==> src/rtl/fetch_pkg.sv <==
// Shared types and constants for the instruction-fetch stage and its PC sub-block.
// The bus packer places PC+2 and the instruction word into the IF/ID latch format.
package fetch_pkg;

  typedef enum logic [1:0] {
    ST_BOOT = 2'd0,
    ST_RUN  = 2'd1,
    ST_HALT = 2'd2
  } fetch_state_e;

  typedef enum logic [1:0] {
    PC_HOLD     = 2'd0,
    PC_INC      = 2'd1,
    PC_REDIRECT = 2'd2
  } pc_sel_e;

  localparam logic [15:0] NOP                 = 16'h0000;
  localparam logic [15:0] RESET_PC_DEFAULT    = 16'h0000;
  localparam logic [3:0]  HALT_OPCODE_DEFAULT = 4'hF;

  localparam int PCP2_LSB  = 97;
  localparam int PCP2_MSB  = 112;
  localparam int INSTR_LSB = 0;
  localparam int INSTR_MSB = 15;
  localparam int BUS_W     = 134;

  function automatic logic [BUS_W-1:0] pack_fetch_bus(input logic [15:0] pc_plus2,
                                                      input logic [15:0] instr);
    logic [BUS_W-1:0] bus;
    bus = {BUS_W{1'b0}};
    bus[PCP2_MSB:PCP2_LSB]   = pc_plus2;
    bus[INSTR_MSB:INSTR_LSB] = instr;
    return bus;
  endfunction

endpackage

==> src/rtl/fetch_pc.sv <==
// Program counter register with its +2 incrementer and next-PC selection.
// Redirect targets are forced to halfword alignment.
module fetch_pc
  import fetch_pkg::*;
#(
  parameter logic [15:0] RESET_PC = RESET_PC_DEFAULT
) (
  input  logic        i_clk,
  input  logic        i_reset,
  input  pc_sel_e     i_sel,
  input  logic [15:0] i_target,
  output logic [15:0] o_pc,
  output logic [15:0] o_pc_plus2
);

  logic [15:0] r_pc;
  logic [15:0] w_pc_plus2;
  logic [15:0] w_pc_next;
  logic        w_unused_target_lsb;

  assign w_pc_plus2          = r_pc + 16'd2;
  assign w_unused_target_lsb = i_target[0];

  always_comb begin
    w_pc_next = r_pc;
    case (i_sel)
      PC_HOLD:     w_pc_next = r_pc;
      PC_INC:      w_pc_next = w_pc_plus2;
      PC_REDIRECT: w_pc_next = {i_target[15:1], 1'b0};
      default:     w_pc_next = r_pc;
    endcase
  end

  always_ff @(posedge i_clk) begin
    if (i_reset) begin
      r_pc <= RESET_PC;
    end else begin
      r_pc <= w_pc_next;
    end
  end

  assign o_pc       = r_pc;
  assign o_pc_plus2 = w_pc_plus2;

endmodule

==> src/rtl/fetch_stage.sv <==
// Instruction-fetch stage: sequences BOOT/RUN/HALT, squashes on redirect and
// builds the IF/ID bus plus its active-low load control.
module fetch_stage
  import fetch_pkg::*;
#(
  parameter logic [15:0] RESET_PC    = RESET_PC_DEFAULT,
  parameter logic [3:0]  HALT_OPCODE = HALT_OPCODE_DEFAULT
) (
  input  logic             i_clk,
  input  logic             i_reset,
  input  logic             i_stall,
  input  logic             i_branch_taken,
  input  logic [15:0]      i_branch_target,
  input  logic [15:0]      i_imem_data,
  output logic [15:0]      o_imem_addr,
  output logic [BUS_W-1:0] o_fetch_bus,
  output logic             o_buff_enable,
  output logic             o_halted,
  output logic [15:0]      o_fetch_count
);

  fetch_state_e r_state;
  fetch_state_e w_next_state;
  pc_sel_e      w_pc_sel;
  logic [15:0]  w_pc;
  logic [15:0]  w_pc_plus2;
  logic [15:0]  w_instr;
  logic         w_buff_enable;
  logic         w_count_inc;
  logic [15:0]  r_fetch_count;

  fetch_pc #(
    .RESET_PC (RESET_PC)
  ) u_pc (
    .i_clk      (i_clk),
    .i_reset    (i_reset),
    .i_sel      (w_pc_sel),
    .i_target   (i_branch_target),
    .o_pc       (w_pc),
    .o_pc_plus2 (w_pc_plus2)
  );

  // Redirect outranks every state; a stalled slot still presents the current word
  always_comb begin
    w_next_state  = r_state;
    w_pc_sel      = PC_HOLD;
    w_instr       = NOP;
    w_buff_enable = 1'b0;
    w_count_inc   = 1'b0;
    if (i_reset) begin
      w_next_state = ST_BOOT;
    end else if (i_branch_taken) begin
      w_pc_sel     = PC_REDIRECT;
      w_next_state = ST_RUN;
    end else begin
      case (r_state)
        ST_BOOT: w_next_state = ST_RUN;
        ST_HALT: w_next_state = ST_HALT;
        ST_RUN: begin
          w_instr = i_imem_data;
          if (i_stall) begin
            w_buff_enable = 1'b1;
          end else if (i_imem_data[15:12] == HALT_OPCODE) begin
            w_count_inc  = 1'b1;
            w_next_state = ST_HALT;
          end else begin
            w_count_inc = 1'b1;
            w_pc_sel    = PC_INC;
          end
        end
        default: w_next_state = ST_BOOT;
      endcase
    end
  end

  always_comb begin
    if (i_reset) begin
      o_fetch_bus = {BUS_W{1'b0}};
      o_halted    = 1'b0;
    end else begin
      o_fetch_bus = pack_fetch_bus(w_pc_plus2, w_instr);
      o_halted    = (r_state == ST_HALT);
    end
  end

  always_ff @(posedge i_clk) begin
    if (i_reset) begin
      r_state <= ST_BOOT;
    end else begin
      r_state <= w_next_state;
    end
  end

  // Saturating count of real instructions handed to the IF/ID buffer
  always_ff @(posedge i_clk) begin
    if (i_reset) begin
      r_fetch_count <= 16'h0000;
    end else if (w_count_inc && (r_fetch_count != 16'hFFFF)) begin
      r_fetch_count <= r_fetch_count + 16'd1;
    end else begin
      r_fetch_count <= r_fetch_count;
    end
  end

  assign o_imem_addr   = w_pc;
  assign o_buff_enable = w_buff_enable;
  assign o_fetch_count = r_fetch_count;

endmodule
==> config.mk <==
export PLATFORM = asap7
export DESIGN_NAME = fetch_stage
export DESIGN_NICKNAME = d
export VERILOG_FILES = /design/src/rtl/fetch_pkg.sv /design/src/rtl/fetch_pc.sv /design/src/rtl/fetch_stage.sv
export SDC_FILE = /design/constraint.sdc
export NUM_CORES = 1
export LEC_CHECK = 0
export BUFFER_PORTS_ARGS = -buffer_cell BUFx2_ASAP7_75t_R
export CAP_MARGIN = 0
export CORE_ASPECT_RATIO = 1.2
export CORE_MARGIN = 1.2
export CORE_UTILIZATION = 48
export CORNER = TC
export DETAILED_ROUTE_END_ITERATION = 8
export HOLD_SLACK_MARGIN = 6.0
export PLACE_DENSITY = 0.88
export SYNTH_ARGS = -nofsm -noshare
export SYNTH_HDL_FRONTEND = slang
export SYNTH_SLANG_ARGS = --single-unit
export TNS_END_PERCENT = 50
==> constraint.sdc <==
# times in ps, capacitances in fF
create_clock -name i_clk -period 871 [get_ports i_clk]
set_input_delay 87.1 -clock i_clk [delete_from_list [all_inputs] [get_ports i_clk]]
set_output_delay 87.1 -clock i_clk [all_outputs]
set_load 1 [all_outputs]
==> impl_metrics.toml, run 1 <==
[yosys]
syn_avg_cell_area_sq_um = 0.103
syn_area_sq_um = 39.3
seq_area_frac_synth = 0.245
synth_area_leaders = "DFFHQNx1, BUFx2, AND2x2"
syn_inst = 380
synth.distinct_cells = 27
yosys_warnings = 1
ys_seq_elements = 33
synth_top_area_frac = 0.245
synth_top_area_cell = "DFFHQNx1"

[clock_tree]
holdBufCountCts = 0
insertion_delay_ps = 52
clockRootBuffer = "BUFx2"
cts_resized = 0
cts.sinks = 33
cts_buffers = 5
tritoncts = "built"
clockBufferDepth = 2
ctsHtreeMaxLevel = 2
clkTransAtPathRegs_ps = 33
cts_setup_buffers = 0

[worst_setup_path]
r2r_cells = 5
reg2reg_slack_ps = 545
cp_max_fo = 35
r2r_end = "o_fetch_count[9]$_SDFFE_PP0P_"
start_kind = "input pin"
crit_start = "i_reset"
crit_arrival_ps = 380
crit_end = "o_fetch_bus[105]"
r2r_start = "o_fetch_count[1]$_SDFFE_PP0P_"
required_ps = 784
worstSetupEndpointType = "primary output"
path_class = "in2out"

[grt]
grt_pass1_vias = 3175
grt_pass1_wl_mm = 1.38
overflow = 0
grt.total_usage = 0.0797
grt_max_degree = 36

[power]
p_total_uw = 115
power.density_mw_per_mm2 = 2520
irDropWorstVdd_uv = 1050
p_leak_nw = 38.2

[sta]
tightest_slew_ps = 230
hold_viol = 0
setup_violations = 0
max_freq_mhz = 2140
drv_slew = 0
slew_headroom = 0.281
fin_worst_skew_ps = 4.05
fin_crit_sh = 0.536
rsz0062_at_grt = "false"
finalCriticalPeriod_ps = 467
tns_ps = 0

[routing]
firstDrtPassIters = 3
drt_iter0_drc = 55
via_per_inst = 5.86
post_drt_wl_per_cell_microns = 1.69
drc = 0
vias = 3186
drt-total-wl_microns = 920
postRouteAntennaNets = 0

[floorplanning]
die_x_microns = 10.7
rows = 36
ios = 204
die_h_microns = 12.3
start_util = 0.492
coreArea_sq_um = 79.8
die_area_sq_um = 131

[cells_and_area]
final_common_cell = "TIELOx1"
layout_common_cells = "TIELOx1, BUFx2, INVx1, DFFHQNx1, AND2x2"
fin_nets = 507
area_growth_pct = 16.2
fill_cells = 470
drive_above_1_share = 0.343
fin_area_sq_um = 45.6
n_antenna_cell = 0

[hold_path]
worst_hold_path_type = "in2reg"

[run]
maxCapViolations = 0

[outcome]
status = "finished, final reports clean"

[placement]
hpwl_microns = 763
place.gp.congestion = 0.526
portBuffers = 98
dpl_cell_area_sq_um = 44.4
synthesized netlist by cell type (all sizes together):
library cell  number
BUF              117
INV               39
DFFHQN            33
AND2              28
NAND2             22
AND3              21
OR3               16
AO21              14
NOR2              13
OR4               13
OA211              9
XNOR2              9
OAI21              8
AO32               7
AOI211             7
OR2                6
AND4               5
OR5                4
AOI21              2
OA21               2
AND5               1
AO22               1
NOR3               1
TIELO              1
XOR2               1
per-stage QoR:
| step | hold WS, ps | utilization | worst slack [ps] | instances |
|---|---|---|---|---|
| 2_1_floorplan | 62.8 | - | 540 | 483 |
| 3_3_place_gp | 65.2 | 0.557 | 407 | 536 |
| 3_5_place_dp | 66.8 | 0.557 | 402 | 536 |
| 4_1_cts | 49.5 | 0.572 | 409 | 544 |
| 5_1_grt | 46.7 | 0.572 | 396 | 544 |
| 6_report | 51.0 | 0.572 | 404 | 544 |
where the power goes:
| part | leakage (nW) | internal [mW] | switching [mW] |
|---|---|---|---|
| combinational | 29.2 | 0.0102 | 0.0128 |
| sequential | 7.32 | 0.0465 | 0.00221 |
| clock | 1.67 | 0.0268 | 0.0165 |
flip-flops by register name, indices dropped and copies added (netlist names):
name / count
r_state: 2
o_fetch_count: 16
u_pc.o_pc: 15
layer usage:
metal / vias to the layer above / wire length (microns) / GRT usage
M1: 1230 / - / -
M2: 1550 / 273 / 0.139
M3: 289 / 404 / 0.157
M4: 117 / 141 / 0.0534
M5: 0 / 101 / 0.0443
M6: 0 / 0 / 0
M7: - / 0 / 0
worst min path at each step:
stage	cells past startpoint	to	startpoint	slack, ps
detailed placement	1	u_pc.o_pc[3]$_SDFFE_PP0P_	u_pc.o_pc[3]$_SDFFE_PP0P_	67
global placement	1	u_pc.o_pc[3]$_SDFFE_PP0P_	u_pc.o_pc[3]$_SDFFE_PP0P_	65
floorplan	1	u_pc.o_pc[3]$_SDFFE_PP0P_	u_pc.o_pc[3]$_SDFFE_PP0P_	63
finish	3	u_pc.o_pc[15]$_SDFFE_PP0P_	i_branch_target[15]	51
global route	3	u_pc.o_pc[15]$_SDFFE_PP0P_	i_branch_target[15]	47
CTS	3	u_pc.o_pc[15]$_SDFFE_PP0P_	i_branch_target[15]	49
cell families (layout without fill, tap and decap cells):
logic type             after synthesis  in the layout  synth area share
buffers and inverters              156            145             0.263
AND/OR/NAND/NOR                    130            130             0.302
AO/OA/AOI/OAI                       50             50             0.148
flip-flops                          33             33             0.245
XOR/XNOR                            10             10            0.0408
other                                1            104           0.00111
final cells by class:
cell class              count  area [sq um]  share of cell area
inverters                  39          1.71              0.0374
tie cells                 104          4.55              0.0997
well taps                  72          2.10              0.0460
clock buffers               8          1.21              0.0265
flip-flops and latches     33          9.62               0.211
multi-input cells         190          19.3               0.423
repair buffers             98          7.14               0.157
critical path, cell delays in order:
cell	delay, ps
BUFx2	54
INVx1	115
OA211x2	89
BUFx2	23
Power figures use the tool's default switching activity.
==> inputs of run 2 (changes only) <==
--- a/config.mk
+++ b/config.mk
@@ -9,11 +9,11 @@
 export CAP_MARGIN = 0
 export CORE_ASPECT_RATIO = 1.2
 export CORE_MARGIN = 1.2
-export CORE_UTILIZATION = 48
+export CORE_UTILIZATION = 45
 export CORNER = TC
 export DETAILED_ROUTE_END_ITERATION = 8
 export HOLD_SLACK_MARGIN = 6.0
-export PLACE_DENSITY = 0.88
+export PLACE_DENSITY = 0.83
 export SYNTH_ARGS = -nofsm -noshare
 export SYNTH_HDL_FRONTEND = slang
 export SYNTH_SLANG_ARGS = --single-unit
==> constraint.sdc (replaced) <==
# times in ps, capacitances in fF
create_clock -name i_clk -period 450 [get_ports i_clk]
set_input_delay 45 -clock i_clk [delete_from_list [all_inputs] [get_ports i_clk]]
set_output_delay 45 -clock i_clk [all_outputs]
set_load 1 [all_outputs]
==> run 2 against run 1 <==
Final cell count is 0.74% higher; sequential power is 94% higher; non-clock buffer count is 4 higher; critical endpoint is now o_fetch_bus[112]; combinational power is 96% higher; global-route usage is 0.25 points lower.
==> impl_metrics.toml, run 2 (same netlist as run 1, synthesis figures left out) <==
[cells_and_area]
drive_above_1_share = 0.346
fill_cells = 510
area_growth_pct = 15.6
n_antenna_cell = 0
utilization = 0.536
regArea_sq_um = 9.62
multi_input_area_sq_um = 19.3
largest_reg_flops = 16
fin_nets = 511
layout_common_cells = "TIELOx1, BUFx2, INVx1, DFFHQNx1, AND2x2"

[sta]
fin_worst_skew_ps = 4.40
drv_slew = 0
hold_viol = 0
tns_ps = 0
finalCriticalPeriod_ps = 408
max_freq_mhz = 2450
rsz0062_at_grt = "false"
tightest_slew_ps = 114
fin_crit_sh = 0.907
setup_violations = 0
slew_headroom = 0.644

[clock_tree]
cts_buffers = 5
clockRootBuffer = "BUFx2"
cts_resized = 0
clockBufferDepth = 2
cts.sinks = 33
clkTransAtPathRegs_ps = 31
insertion_delay_ps = 51
ctsHtreeMaxLevel = 2
cts_setup_buffers = 0
tritoncts = "built"
holdBufCountCts = 1

[grt]
grt_pass1_vias = 3173
grt_max_degree = 24
overflow = 0
grt_pass1_wl_mm = 1.41
grt.total_usage = 0.0772

[floorplanning]
ios = 204
die_h_microns = 12.6
start_util = 0.464
die_x_microns = 10.9
coreArea_sq_um = 84.7
rows = 37
die_area_sq_um = 138

[power]
p_leak_nw = 37.5
irDropWorstVdd_uv = 1250
power.density_mw_per_mm2 = 4160

[routing]
drc = 0
firstDrtPassIters = 3
drt-total-wl_microns = 927
postRouteAntennaNets = 0
post_drt_wl_per_cell_microns = 1.69
via_per_inst = 5.83
vias = 3194
drt_iter0_drc = 71

[worst_setup_path]
start_kind = "flop"
worstSetupEndpointType = "primary output"
crit_arrival_ps = 363
required_ps = 405
cp_max_fo = 12
path_class = "reg2out"

[run]
maxCapViolations = 0

[placement]
place.gp.congestion = 0.507
hpwl_microns = 777
portBuffers = 98

[hold_path]
worst_hold_path_type = "in2reg"

[outcome]
status = "finished, final reports clean"
==> run 2: changes by cell type in the layout (fill, tap and decap cells not counted) <==
cell    change
BUFx3       +3
BUFx10      -1
BUFx2       +1
BUFx24      -1
==> run 2: worst max-delay path: stages (launching register included) <==
cell	delay, ps
DFFHQNx1	73
OR4x1	74
OR3x1	55
OR3x1	39
XNOR2x2	34
NOR2x1	10
BUFx2	24
==> run 2: cell type report <==
class                           count  area share
Multi-Input combinational cell    190       0.425
Inverter                           39      0.0376
Timing Repair Buffer              102       0.165
Tie cell                          104       0.100
Tap cell                           74      0.0476
Clock buffer                        6      0.0125
Sequential cell                    33       0.212
==> run 2: per-stage QoR <==
stage	area, sq um	cells	hold WS [ps]	setup slack (ps)	power [mW]
floorplan	43.8	483	51.5	149	0.143
global placement	44.7	541	65.5	100	0.142
detailed placement	44.7	541	66.0	97.9	0.142
CTS	45.4	548	8.90	40.1	0.188
global route	45.4	548	6.68	28.5	0.194
finish	45.4	548	9.99	41.9	0.189
==> run 2: routing by layer <==
layer | up-vias | wire length [microns] | global-route usage | part of all wire
M5 | 2 | 90 | 0.0449 | 0.097
M3 | 288 | 415 | 0.149 | 0.45
M2 | 1547 | 313 | 0.143 | 0.34
M6 | 0 | 0 | 0 | 0
M1 | 1236 | - | - | -
M4 | 121 | 107 | 0.0428 | 0.12
M7 | - | 0 | 0 | 0
==> run 2: worst paths after layout <==
path,startpoint,endpoint,slack [ps],cells past startpoint
setup / recovery,u_pc.o_pc[1]$_SDFFE_PP0P_,o_fetch_bus[112],42,6
hold / removal,i_branch_target[15],u_pc.o_pc[15]$_SDFFE_PP0P_,10,3
setup reg to reg,o_fetch_count[1]$_SDFFE_PP0P_,o_fetch_count[9]$_SDFFE_PP0P_,118,5
hold reg to reg,u_pc.o_pc[3]$_SDFFE_PP0P_,u_pc.o_pc[3]$_SDFFE_PP0P_,67,1
==> run 2: power breakdown <==
group          internal [mW]  switching [mW]
clock                 0.0207          0.0285
combinational         0.0203          0.0249
sequential            0.0900         0.00427
total                  0.131          0.0576
